File: src/rtl/alu_param_hs_if.sv
// alu_param_hs_if: operand request / result handshake bundle for alu_param_hs
interface alu_param_hs_if #(
    parameter int WIDTH     = 8,
    parameter int CTR_WIDTH = 10
);
    logic                 in_valid;
    logic                 in_ready;
    logic [WIDTH-1:0]     A;
    logic [WIDTH-1:0]     B;
    logic [2:0]           op;
    logic                 out_valid;
    logic                 out_ready;
    logic [WIDTH-1:0]     result;
    logic                 carry;
    logic                 zero;
    logic                 negative;
    logic                 overflow;
    logic [CTR_WIDTH-1:0] op_count;
    modport master (
        output in_valid, A, B, op, out_ready,
        input  in_ready, out_valid, result, carry, zero, negative, overflow, op_count
    );
    modport slave (
        input  in_valid, A, B, op, out_ready,
        output in_ready, out_valid, result, carry, zero, negative, overflow, op_count
    );
endinterface

File: src/rtl/alu_param_hs.sv
// alu_param_hs: handshaked multi-cycle ALU (IDLE/EXEC/WB/DONE), WIDTH-bit datapath,
// add/sub/logic/shift ops with carry, zero, negative, overflow and a wrapping op counter.
module alu_param_hs #(
    parameter int WIDTH     = 8,
    parameter int CTR_WIDTH = 10
) (
    input logic           clk,
    input logic           rst_n,
    alu_param_hs_if.slave bus
);
    localparam int SHW = $clog2(WIDTH);
    typedef enum logic [1:0] {IDLE, EXEC, WB, DONE} state_t;
    state_t state, state_nx;
    logic [WIDTH-1:0] a_q, b_q, res_q, res_c;
    logic [2:0]       op_q;
    logic             c_q, v_q, c_c, v_c;
    logic [SHW-1:0]   s;
    logic [WIDTH:0]   sum, diff, shl, shr;
    assign s    = b_q[SHW-1:0];
    assign sum  = {1'b0, a_q} + {1'b0, b_q};
    assign diff = {1'b0, a_q} - {1'b0, b_q};
    // Extra bit on each shift catches the last bit shifted out (0 when s == 0)
    assign shl  = {1'b0, a_q} << s;
    assign shr  = {a_q, 1'b0} >> s;
    assign bus.in_ready = (state == IDLE);
    always_comb begin
        res_c = '0;
        c_c   = 1'b0;
        v_c   = 1'b0;
        case (op_q)
            3'b000: begin
                res_c = sum[WIDTH-1:0];
                c_c   = sum[WIDTH];
                v_c   = (a_q[WIDTH-1] == b_q[WIDTH-1]) && (sum[WIDTH-1] != a_q[WIDTH-1]);
            end
            3'b001: begin
                res_c = diff[WIDTH-1:0];
                c_c   = diff[WIDTH];
                v_c   = (a_q[WIDTH-1] != b_q[WIDTH-1]) && (diff[WIDTH-1] != a_q[WIDTH-1]);
            end
            3'b010: res_c = a_q & b_q;
            3'b011: res_c = a_q | b_q;
            3'b100: res_c = a_q ^ b_q;
            3'b101: begin
                res_c = shl[WIDTH-1:0];
                c_c   = shl[WIDTH];
            end
            3'b110: begin
                res_c = shr[WIDTH:1];
                c_c   = shr[0];
            end
            default: begin
                res_c = $signed(a_q) >>> s;
                c_c   = shr[0];
            end
        endcase
    end
    always_comb begin
        state_nx = IDLE;
        case (state)
            IDLE:    state_nx = bus.in_valid ? EXEC : IDLE;
            EXEC:    state_nx = WB;
            WB:      state_nx = DONE;
            DONE:    state_nx = (bus.out_valid && bus.out_ready) ? IDLE : DONE;
            default: state_nx = IDLE;
        endcase
    end
    always_ff @(posedge clk or negedge rst_n) begin
        if (!rst_n) begin
            state        <= IDLE;
            a_q          <= '0;
            b_q          <= '0;
            op_q         <= '0;
            res_q        <= '0;
            c_q          <= 1'b0;
            v_q          <= 1'b0;
            bus.result   <= '0;
            bus.carry    <= 1'b0;
            bus.zero     <= 1'b0;
            bus.negative <= 1'b0;
            bus.overflow <= 1'b0;
            bus.out_valid <= 1'b0;
            bus.op_count <= '0;
        end else begin
            state <= state_nx;
            if (state == IDLE && bus.in_valid) begin
                a_q  <= bus.A;
                b_q  <= bus.B;
                op_q <= bus.op;
            end
            if (state == EXEC) begin
                res_q <= res_c;
                c_q   <= c_c;
                v_q   <= v_c;
            end
            if (state == WB) begin
                bus.result    <= res_q;
                bus.carry     <= c_q;
                bus.zero      <= (res_q == '0);
                bus.negative  <= res_q[WIDTH-1];
                bus.overflow  <= v_q;
                bus.out_valid <= 1'b1;
            end
            if (state == DONE && bus.out_valid && bus.out_ready) begin
                bus.out_valid <= 1'b0;
                bus.op_count  <= bus.op_count + 1'b1;
            end
        end
    end
endmodule

File: src/flat_wrapper.sv
// flat-port wrapper written by rule: the top's interface ports become plain ports
module alu_param_hs_flat 
#(
    parameter int WIDTH     = 8,
    parameter int CTR_WIDTH = 10
)
  (clk, rst_n, bus_in_valid, bus_A, bus_B, bus_op, bus_out_ready, bus_in_ready, bus_out_valid, bus_result, bus_carry, bus_zero, bus_negative, bus_overflow, bus_op_count);
  alu_param_hs_if #(.WIDTH(WIDTH), .CTR_WIDTH(CTR_WIDTH)) bus_i ();
  input logic clk;
  input logic rst_n;
  input wire logic [$bits(bus_i.in_valid)-1:0] bus_in_valid;
  input wire logic [$bits(bus_i.A)-1:0] bus_A;
  input wire logic [$bits(bus_i.B)-1:0] bus_B;
  input wire logic [$bits(bus_i.op)-1:0] bus_op;
  input wire logic [$bits(bus_i.out_ready)-1:0] bus_out_ready;
  output wire logic [$bits(bus_i.in_ready)-1:0] bus_in_ready;
  output wire logic [$bits(bus_i.out_valid)-1:0] bus_out_valid;
  output wire logic [$bits(bus_i.result)-1:0] bus_result;
  output wire logic [$bits(bus_i.carry)-1:0] bus_carry;
  output wire logic [$bits(bus_i.zero)-1:0] bus_zero;
  output wire logic [$bits(bus_i.negative)-1:0] bus_negative;
  output wire logic [$bits(bus_i.overflow)-1:0] bus_overflow;
  output wire logic [$bits(bus_i.op_count)-1:0] bus_op_count;
  assign bus_i.in_valid = bus_in_valid;
  assign bus_i.A = bus_A;
  assign bus_i.B = bus_B;
  assign bus_i.op = bus_op;
  assign bus_i.out_ready = bus_out_ready;
  assign bus_in_ready = bus_i.in_ready;
  assign bus_out_valid = bus_i.out_valid;
  assign bus_result = bus_i.result;
  assign bus_carry = bus_i.carry;
  assign bus_zero = bus_i.zero;
  assign bus_negative = bus_i.negative;
  assign bus_overflow = bus_i.overflow;
  assign bus_op_count = bus_i.op_count;
  alu_param_hs #(.WIDTH(WIDTH), .CTR_WIDTH(CTR_WIDTH)) u_core (.clk(clk), .rst_n(rst_n), .bus(bus_i));
endmodule
File: config.mk
export PLATFORM = ihp-sg13g2
export DESIGN_NAME = alu_param_hs_flat
export DESIGN_NICKNAME = d
export VERILOG_FILES = /design/src/rtl/alu_param_hs_if.sv /design/src/rtl/alu_param_hs.sv /design/src/flat_wrapper.sv
export SDC_FILE = /design/constraint.sdc
export NUM_CORES = 1
export LEC_CHECK = 0
export BUFFER_PORTS_ARGS = -buffer_cell sg13g2_buf_4
export CAP_MARGIN = 20
export CORE_UTILIZATION = 61
export CTS_BUF_LIST = sg13g2_buf_4
export CTS_CLUSTER_SIZE = 8
export DETAILED_ROUTE_END_ITERATION = 12
export HOLD_SLACK_MARGIN = 0.1
export PLACE_DENSITY_LB_ADDON = 0.2
export SLEW_MARGIN = 20
export SYNTH_ARGS = -nofsm -noshare
export SYNTH_HDL_FRONTEND = slang
export SYNTH_SLANG_ARGS = --single-unit
export TNS_END_PERCENT = 50
File: constraint.sdc
create_clock -name clk -period 1.9 [get_ports clk]
set_clock_uncertainty 0.05 [all_clocks]
set_input_delay 0.38 -clock clk [delete_from_list [all_inputs] [get_ports clk]]
set_output_delay 0.38 -clock clk [all_outputs]
set_load 0.01 [all_outputs]
After elaboration in Yosys (flattened, before gate mapping)
Cells that the tools add are included.
{ "totals": {"wordCells": 55, "reg_bits": 54, "out_inout_bits": 24, "in_bits": 23} }
{ "op_classes": {"n_shift": 3, "muxes": 8, "add_sub_neg": 3, "bitwise": 3, "reduce_logical": 11, "n_eq_ne": 13} }
{ "ops": {"columns": ["operator", "n"], "rows": [
  ["8-bit one-hot mux with 7 select lines", 1],
  ["10-bit by 1-bit adder with 10-bit output (second input constant)", 1],
  ["8-bit by 8-bit adder with 9-bit output", 1],
  ["3-bit equality test (second input constant)", 3],
  ["8-bit by 3-bit left shift with 9-bit output", 1],
  ["9-bit by 3-bit right shift with 9-bit output", 1],
  ["8-bit by 8-bit subtractor with 9-bit output", 1],
  ["8-bit AND", 1],
  ["8-bit zero test", 1],
  ["8-bit OR", 1],
  ["2-bit one-hot mux with 4 select lines", 1],
  ["8-bit by 3-bit >>> shifter with 8-bit output", 1],
  ["8-bit bitwise XOR", 1],
  ["3-bit by 2-bit equality test with 1-bit output (second input constant)", 2],
  ["1-bit logical AND", 6],
  ["2-bit equality test (second input constant)", 2],
  ["1-bit one-hot mux with 4 select lines", 1],
  ["3-bit by 1-bit equality test with 1-bit output (second input constant)", 1],
  ["3-bit zero test", 1],
  ["1-bit two-way mux", 3],
  ["1-bit inequality test", 3],
  ["3-bit OR reduction", 1],
  ["2-bit by 1-bit equality test with 1-bit output (second input constant)", 1],
  ["2-bit zero test", 1],
  ["4 further kinds", 4]
]} }

Logic depth before layout (Yosys ltp)
Gate-level depths: netlist (run 1).
{ "logic_depth": {"depth_word": 4, "depth_mapped": 9, "ltp_nobuf": 7} }

Worst setup path before layout (run 1)
OpenSTA, ideal clock, no wires.
{ "synth_path": {"path_type": "in2reg", "from": "input port bus_out_ready", "to": "register, netlist name u_core.bus.op_count[9]", "path_slack_ps": 436, "cell_stages": 8, "setup_ps": 123, "arrival_ps": 1291, "path_cell_list": "nand3_1 > nor2_1 > and3_1 > and2_1 > buf_1 > and2_1 > nand3_1 > xnor2_1"} }
{ "synth_between": {"elab_chain_cells": 1} }
{ "synth_rtl": {"columns": ["element", "line_no", "source"], "rows": [
  ["start, declared", "flat_wrapper.sv:15", "input wire logic [$bits(bus_i.out_ready)-1:0] bus_out_ready;"],
  ["1-bit logical AND", "alu_param_hs.sv:104", "if (state == DONE && bus.out_valid && bus.out_ready) begin"]
]} }
No other way between the ends.
A chain may end at the register's enable or synchronous reset.

Worst setup path in the final report (run 1)
{ "layout_path": {"from": "register u_core.a_q[0]", "to": "register u_core.v_q"} }
{ "layout_between": {"elab_chain_cells": 4, "word_cells_on_any_way": 7, "cone_classes": "2 x add/sub; 2 x eq/ne; 1 x mux; 2 x reduce/logical"} }
{ "layout_rtl": {"columns": ["element", "line_no", "source"], "rows": [
  ["start, declared", "alu_param_hs.sv:14", "logic [WIDTH-1:0] a_q, b_q, res_q, res_c;"],
  ["start signal, assigned", "alu_param_hs.sv:87", "a_q <= bus.A;"],
  ["8-bit by 8-bit subtractor with 9-bit output or 8-bit by 8-bit adder with 9-bit output (tied branches)", "alu_param_hs.sv:21, alu_param_hs.sv:20", null],
  ["1-bit inequality test, on equally long branches", "alu_param_hs.sv:39, alu_param_hs.sv:34", null],
  ["1-bit logical AND, on equally long branches", "alu_param_hs.sv:39, alu_param_hs.sv:34", null],
  ["1-bit one-hot mux with 2 select lines *", "alu_param_hs.sv:30", "case (op_q)"],
  ["end signal, assigned", "alu_param_hs.sv:94", "v_q <= v_c;"],
  ["end, declared", "alu_param_hs.sv:16", "logic c_q, v_q, c_c, v_c;"]
]} }
Every way passes the cells marked *; elsewhere a longest branch is shown, timed or not.

==> flow_summary.ini, run 1 <==
[route]
vias = 3886
finalWirelength_mm = 15.2
routed_via_density = 6.88
antenna_left = 0
routedWlPerCell_microns = 26.9
drt_iter0_markers = 376
firstDrtPassIters = 5
drc_errors = 0

[logic_synthesis]
ys_top_cells_by_area = dfrbpq_1 36%, mux2_1 9.1%, o21ai_1 6.3%
yosys.area.top_type_share_pct = 36.0
synth-seq-cells = 53
yosysSeqAreaShare_pct = 36.0
syn-num-nets = 514
avgSynthCellArea_sq_um = 14.7
postSynthCellCount = 491
syn-cell-area_sq_um = 7200
synth_top_area_cell = dfrbpq_1
synth_cell_type_count = 35
synth_warnings = 1

[min_path]
min-delay-path-class = reg -> reg

[die]
nWellTaps = 0
die_w_microns = 144
core_area_sq_um = 11400
fp-row-count = 28
fp.dieH_microns = 144
dieArea_sq_um = 20600
start_util_pct = 63.0
ios = 47

[cts]
clock_latency_ps = 240
htreeDepth = 3
clkTransAtPathRegs_ps = 50
clock_sinks = 53
ctsHoldBuffers = 0
cts_resized = 0
cts_setup_buffers = 0
cts-buffers-inserted = 9
root_buffer = buf_4
cts_tree = done
cts.path.max_buffers = 2

[sta]
finalHoldViolations = 0
slew_headroom_pct = 83.5
rsz0062_at_grt = no
period_share_pct = 89.7
drv_fanout = 0
drv_slew = 0
setup_slack_ps = 195
fmax_ghz = 0.587
worstMarginPinSlew_ps = 414
setup_violations = 0
setup-tns-final_ps = 0
layout_min_cycle_time_ps = 1700

[global_route]
grt.metal4_usage_pct = 0.860
grt-ovfl-total = 0
grt-busiest-layer = Metal2
antenna_found_initial = 0
grt_use_total_pct = 10.4
grt_use_metal3_pct = 15.7
grt_pass1_wl_mm = 24.4
grt_max_degree = 9
grt_pass1_vias = 3850
grt_use_metal2_pct = 26.1

[final_layout]
fin_util_pct = 70.0
num_antenna_cells = 0
area_growth_pct = 11.0
layout-drive-gt1-share_pct = 10.8
nets = 587
nFillCells = 565

[critical_path]
max_stage_delay_ps = 240
worst_ep_required_time_ps = 1960
critPathSlowestCell = a221oi_1
path_class = reg -> reg
worstPathMaxFanout = 7
crit_path_end_kind = flop
start_kind = flop
cp_common_cell = o21ai_1
worstPathCellList = buf_1 > and3_1 > a221oi_1 > o21ai_1 > and4_1 > or4_1 > o21ai_1 > nand3_1
cp_data_arrival_time_ps = 1760

[placed_design]
dpl_worst_slack_ps = 235
portBuffers = 46
gp_congestion = 0.494
post-dp-hpwl_mm = 12.5

[run]
cap_viol_max_count = 0

[power_and_ir_drop]
netSwitchingFraction_pct = 39.3
pwr-share-comb_pct = 53.8
p_sw_w = 0.00247
power.leakage_nw = 259
seq_power_share_pct = 39.3
intPower_w = 0.00381
clkPwrFrac_pct = 6.8
ir_worst_vdd_mv = 6.42
total_power_w = 0.00627
pwr_density_cell_nw_per_um2 = 784

[outcome]
status = completed
## worst paths after layout
check | startpoint | cells after the start | to | slack [ps]
hold / removal | u_core.bus.result[5] | 2 | u_core.bus.result[5] | 240
hold reg to reg | u_core.bus.result[5] | 2 | u_core.bus.result[5] | 240
setup / recovery | u_core.a_q[0] | 8 | u_core.v_q | 200
max in group asynchronous | rst_n | 3 | u_core.a_q[6] | 930
setup reg to reg | u_core.a_q[0] | 8 | u_core.v_q | 200
min in group asynchronous | rst_n | 1 | u_core.bus.op_count[1] | 290
## synth_stat cells
cell	instances
a21o_1	12
a21oi_1	32
a221oi_1	13
a22oi_1	9
and2_1	10
and3_1	5
and4_1	5
buf_1	34
buf_16	1
buf_2	4
buf_4	4
buf_8	4
dfrbpq_1	53
inv_1	20
inv_2	1
mux2_1	36
mux4_1	4
nand2_1	51
nand2b_1	11
nand3_1	18
nand3b_1	1
nand4_1	9
nor2_1	36
nor2b_1	13
nor2b_2	1
nor3_1	10
nor4_1	6
nor4_2	2
o21ai_1	50
or2_1	10
or2_2	1
or3_1	2
or4_1	2
xnor2_1	12
xor2_1	9
## registers in the layout (all words and copies together), names as in the netlist, 2 cells and up
register,count
u_core.a_q,8
u_core.b_q,8
u_core.bus.op_count,10
u_core.bus.result,7
u_core.op_q,3
u_core.res_q,8
u_core.state,2
## power groups by stage
stage	Clock [W]	Sequential (W)	Combinational [W]
after floorplan	0	0.00235	0.00258
after global placement	0	0.00248	0.00321
after detailed placement	0	0.00249	0.00331
after CTS	0.000440	0.00247	0.00332
after global routing	0.000482	0.00253	0.00369
final	0.000429	0.00247	0.00338
## per-stage QoR
stage	area [sq um]	std cells	hold WS, ps
floorplan	7200	491	222
global placement	7850	553	222
detailed placement	7850	553	229
CTS	8000	565	242
global route	8000	565	235
finish	8000	565	239
## final cells by class
class,count,area (sq um),share of cell area [%]
multi-input cells,370,4010,50.2
flip-flops and latches,53,2600,32.5
repair buffers,109,1130,14.1
clock buffers,9,131,1.63
inverters,21,116,1.45
clock inverters,3,16.3,0.204
## layout by cell type, fill, tap and decap left out, drive strengths merged
cell and n:
mux4 4, xnor2 12, nor4 8, nor2 36
nand3b 1, and3 5, and4 5, or3 2
mux2 36, nor3 10, nand4 9, nor2b 14
a21o 12, nand3 18, a221oi 13, xor2 9
and2 10, inv 24, or4 2, buf 118
a21oi 32, o21ai 50, nand2b 11, a22oi 9
nand2 51, or2 11, dfrbpq 53
## critical path, delay by kind of cell (launching register included)
kind	cells	cell delay (ps)
buffers and inverters	1	160
AND/OR/NAND/NOR	4	560
AO/OA/AOI/OAI	3	580
flip-flops	1	210
## kinds of logic (layout without fill, tap and decap cells)
kind of cell	after synthesis	count (layout)	synth area share, %
and+or+nand+nor	193	193	23.8
DFF	53	53	36.0
buffers and inverters	68	142	8.29
AOI/OAI and AO/OA	116	116	16.4
muxes	40	40	11.2
xor gates and xnor gates	21	21	4.23
## metal layers
layer	part of all wire [%]	routed length, microns
Metal2	49	7470
Metal3	43	6490
Metal4	8.1	1230
Metal5	0.14	21
No activity file was read; power rests on OpenSTA's default activity.
==> inputs of run 2 (changes only) <==
--- a/config.mk
+++ b/config.mk
@@ -12,7 +12,7 @@
 export CTS_CLUSTER_SIZE = 8
 export DETAILED_ROUTE_END_ITERATION = 12
 export HOLD_SLACK_MARGIN = 0.1
-export PLACE_DENSITY_LB_ADDON = 0.2
+export PLACE_DENSITY_LB_ADDON = 0.12
 export SLEW_MARGIN = 20
 export SYNTH_ARGS = -nofsm -noshare
 export SYNTH_HDL_FRONTEND = slang
==> run 2 against run 1 <==
Compared with the run above:
- setup slack got worse by 27 ps
- fmax fell by 1.5%
- combinational power fell by 1%
- hold slack got worse by 5.0 ps
- non-clock buffer count fell by 6
- global-route usage fell by 0.059 points
- design area fell by 0.48%
- critical path type unchanged
==> flow_summary.ini, run 2 (same netlist as run 1, synthesis figures left out) <==
[power_and_ir_drop]
ir_worst_vdd_mv = 8.98
pwr_density_cell_nw_per_um2 = 783
total_power_w = 0.00624
power.leakage_nw = 262

[critical_path]
r2r_cells = 8
cp_data_arrival_time_ps = 1810
worstPathCellList = buf_2 > a21o_1 > a221oi_1 > or4_1 > nand2_1 > xnor2_1 > a221oi_1 > a22oi_1
crit_path_end_kind = flop
worst_ep_required_time_ps = 1980
start_kind = flop
path_class = reg -> reg
regToRegSetupSlack_ps = 170
r2r_end = u_core.res_q[6]
cp_common_cell = a221oi_1
critPathSlowestCell = a221oi_1
max_stage_delay_ps = 270
r2r_start = u_core.b_q[0]
worstPathMaxFanout = 8

[outcome]
status = completed

[final_layout]
finalInstanceArea_sq_um = 7960
largest_reg_flops = 10
nets = 581
layout_commonest_cell = buf_4
regMostFlops = u_core.bus.op_count
layout_common_cells = 55 x buf_4, 53 x buf_1, 53 x dfrbpq_1
num_antenna_cells = 0
layout-drive-gt1-share_pct = 11.4
area_growth_pct = 10.5

[run]
cap_viol_max_count = 0

[global_route]
grt_max_degree = 9
grt_pass1_wl_mm = 23.9
grt-ovfl-total = 0
grt_pass1_vias = 3716
grt_use_total_pct = 10.3
antenna_found_initial = 0

[sta]
worst_hold_slack_ps = 234
setup_violations = 0
drv_slew = 0
period_share_pct = 91.1
slew_headroom_pct = 78.9
finalHoldViolations = 0
worstMarginPinSlew_ps = 529
setup-tns-final_ps = 0
drv_fanout = 0
rsz0062_at_grt = no
layout_min_cycle_time_ps = 1730
fmax_ghz = 0.578

[route]
top_layer_used = Metal5
metal2_length_mm = 7.10
firstDrtPassIters = 4
drc_errors = 0
finalWirelength_mm = 14.9
antenna_left = 0
drt_iter0_markers = 380
routedWlPerCell_microns = 26.6
metal3_length_mm = 6.39
routed_via_density = 6.92
vias = 3866
routed-wl-metal4_mm = 1.37

[min_path]
min-delay-path-class = reg -> reg
min-delay-start = u_core.bus.op_count[9]
whs_endpoint = u_core.bus.op_count[9]
hold_depth = 1

[placed_design]
portBuffers = 46
gp_congestion = 0.505
post-dp-hpwl_mm = 12.1
dpl_cell_area_sq_um = 7810

[die]
core_area_sq_um = 11400
dieArea_sq_um = 20600
nWellTaps = 0
die_w_microns = 144
fp.dieH_microns = 144
fp-row-count = 28
ios = 47
start_util_pct = 63.0

[cts]
cts-buffers-inserted = 9
ctsHoldBuffers = 0
htreeDepth = 3
clock_sinks = 53
cts_resized = 0
clock_latency_ps = 240
clkTransAtPathRegs_ps = 60
cts_setup_buffers = 0
cts.path.max_buffers = 2
cts_tree = done
root_buffer = buf_4
## run 2: cell types whose count changed in the layout (fill, tap and decap cells not counted)
cell,previous run,this run
buf_1,62,53
buf_2,1,4
## run 2: per-layer routing
layer	vias up	GRT usage, %
Metal1	1898	-
Metal2	1726	26.4
Metal3	238	15.4
Metal4	4	0.769
Metal5	-	0
## run 2: stage by stage
stage | instances | worst slack [ps] | util, %
floorplan | 491 | 436 | -
global placement | 547 | 220 | 68.3
detailed placement | 547 | 204 | 68.3
CTS | 559 | 195 | 69.6
global route | 559 | 3.38 | 69.6
finish | 559 | 169 | 69.6
## run 2: worst max path at each step
| stage | from | endpoint | slack [ps] | depth (start not counted) |
|---|---|---|---|---|
| 2_1_floorplan | bus_out_ready | u_core.bus.op_count[9] | 440 | 8 |
| 3_3_place_gp | u_core.b_q[0] | u_core.res_q[5] | 220 | 8 |
| 3_5_place_dp | u_core.b_q[0] | u_core.v_q | 200 | 8 |
| 4_1_cts | u_core.b_q[0] | u_core.res_q[5] | 190 | 8 |
| 5_1_grt | u_core.b_q[0] | u_core.v_q | 3 | 8 |
| 6_report | u_core.b_q[0] | u_core.res_q[6] | 170 | 8 |
## run 2: power by group
part / total (W) / internal, W / switching (W)
registers: 0.00247 / 0.00216 / 0.000318
logic: 0.00334 / 0.00147 / 0.00187
clock network: 0.000425 / 0.000180 / 0.000246
total: 0.00624 / 0.00380 / 0.00243
## run 2: final cells by class
| type | instances | area [sq um] |
|---|---|---|
| Timing Repair Buffer | 103 | 1090 |
| Clock buffer | 9 | 131 |
| Fill cell | 561 | 3470 |
| Multi-Input combinational cell | 370 | 4010 |
| Inverter | 21 | 116 |
| Clock inverter | 3 | 16.3 |
| Sequential cell | 53 | 2600 |
## run 2: worst max-delay path: cells and delay by family (launching register included)
family	cells	cell delay [ps]
AO/OA/AOI/OAI	4	660
buffers and inverters	1	140
flip-flops	1	250
XOR/XNOR	1	140
AND/OR/NAND/NOR	2	370
==> inputs of run 3 (changes only) <==
--- a/config.mk
+++ b/config.mk
@@ -13,6 +13,7 @@
 export DETAILED_ROUTE_END_ITERATION = 12
 export HOLD_SLACK_MARGIN = 0.1
 export PLACE_DENSITY_LB_ADDON = 0.12
+export RECOVER_POWER = 25
 export SLEW_MARGIN = 20
 export SYNTH_ARGS = -nofsm -noshare
 export SYNTH_HDL_FRONTEND = slang
==> run 3 against run 2 <==
Compared with the run above:
- register-to-register slack about the same
- core utilization fell by 0.063 points
- non-clock buffer count is the same
- routed wire length hardly changed
- critical path depth unchanged
- largest cell class unchanged
- largest power group unchanged
==> flow_summary.ini, run 3 (same netlist as run 1, synthesis figures left out) <==
[outcome]
status = completed

[min_path]
min-delay-path-class = reg -> reg

[power_and_ir_drop]
netSwitchingFraction_pct = 39.0
total_power_w = 0.00623
pwr-share-comb_pct = 53.5
pwr_density_cell_nw_per_um2 = 784
p_sw_w = 0.00243
intPower_w = 0.00380
ir_worst_vdd_mv = 8.99
clkPwrFrac_pct = 6.8
power.leakage_nw = 262
seq_power_share_pct = 39.7

[die]
ios = 47
die_w_microns = 144
start_util_pct = 63.0
fp-row-count = 28
core_area_sq_um = 11400
dieArea_sq_um = 20600
fp.dieH_microns = 144
nWellTaps = 0

[critical_path]
worstPathMaxFanout = 8
regToRegSetupSlack_ps = 170
worst_ep_required_time_ps = 1980
path_class = reg -> reg
crit_path_end_kind = flop
cp_data_arrival_time_ps = 1810
start_kind = flop

[sta]
slew_headroom_pct = 79.1
worstMarginPinSlew_ps = 524
period_share_pct = 91.1
layout_min_cycle_time_ps = 1730
rsz0062_at_grt = no
finalHoldViolations = 0
setup_violations = 0
setup-tns-final_ps = 0
drv_slew = 0
fmax_ghz = 0.577
drv_fanout = 0

[route]
routedWlPerCell_microns = 26.6
drc_errors = 0
routed-wl-metal4_mm = 1.33
vias = 3852
metal2_length_mm = 7.14
antenna_left = 0
metal3_length_mm = 6.39
routed_via_density = 6.89
drt_iter0_markers = 380
firstDrtPassIters = 4
finalWirelength_mm = 14.9

[final_layout]
regMostFlops = u_core.bus.op_count
num_antenna_cells = 0
layout_common_cells = 54 x buf_4, 54 x buf_1, 53 x dfrbpq_1
fin_util_pct = 69.6
fin_cells = 559
largest_reg_flops = 10
area_growth_pct = 10.4
nets = 581
layout-drive-gt1-share_pct = 11.3

[global_route]
grt_use_total_pct = 10.3
grt-ovfl-total = 0
grt_max_degree = 9
grt_pass1_wl_mm = 23.9
grt_pass1_vias = 3716
antenna_found_initial = 0

[cts]
root_buffer = buf_4
htreeDepth = 3
clkTransAtPathRegs_ps = 60
clock_latency_ps = 240
cts_tree = done
ctsHoldBuffers = 0
cts.path.max_buffers = 2
cts_resized = 0
cts-buffers-inserted = 9
cts_setup_buffers = 0
clock_sinks = 53

[placed_design]
place_inst = 547
portBuffers = 46
post-dp-hpwl_mm = 12.1
gp_congestion = 0.505

[run]
cap_viol_max_count = 0
==> run 3: cell types whose count changed in the layout (fill, tap and decap cells not counted) <==
cell	previous run	this run
buf_4	55	54
buf_1	53	54
==> run 3: area by class of cell <==
| type | instances | area (sq um) |
|---|---|---|
| inverters | 21 | 116 |
| multi-input cells | 370 | 4010 |
| clock inverters | 3 | 16.3 |
| fillers | 561 | 3480 |
| repair buffers | 103 | 1080 |
| flip-flops and latches | 53 | 2600 |
| clock buffers | 9 | 131 |
==> run 3: per-stage QoR <==
step / area (sq um) / setup slack (ps) / hold slack (ps)
after floorplan: 7200 / 436 / 222
after global placement: 7810 / 220 / 224
after detailed placement: 7810 / 204 / 228
after CTS: 7960 / 195 / 241
after global routing: 7950 / 3.38 / 245
final: 7950 / 168 / 234
==> run 3: final timing paths <==
path	startpoint	endpoint	depth (start not counted)
min in group asynchronous	rst_n	u_core.a_q[1]	1
max in group asynchronous	rst_n	u_core.bus.op_count[5]	3
hold reg to reg	u_core.bus.op_count[9]	u_core.bus.op_count[9]	1
hold / removal	u_core.bus.op_count[9]	u_core.bus.op_count[9]	1
setup / recovery	u_core.b_q[0]	u_core.res_q[6]	8
setup reg to reg	u_core.b_q[0]	u_core.res_q[6]	8
==> run 3: critical path: stages (launching register included) <==
cell and delay [ps]:
dfrbpq_1 250, buf_2 140, a21o_1 150, a221oi_1 270, or4_1 210, nand2_1 160
xnor2_1 140, a221oi_1 150, a22oi_1 90
==> run 3: routing by layer <==
metal | global-route usage [%] | part of all wire [%]
Metal2 | 26.4 | 48
Metal4 | 0.769 | 8.9
Metal5 | 0 | 0.15
Metal3 | 15.4 | 43
==> run 3: power groups by stage <==
stage	Clock [W]	Sequential, W	Combinational, W
final	0.000425	0.00247	0.00333
after global routing	0.000473	0.00254	0.00367
after CTS	0.000434	0.00248	0.00327
after detailed placement	0	0.00250	0.00326
after global placement	0	0.00248	0.00320
after floorplan	0	0.00235	0.00258
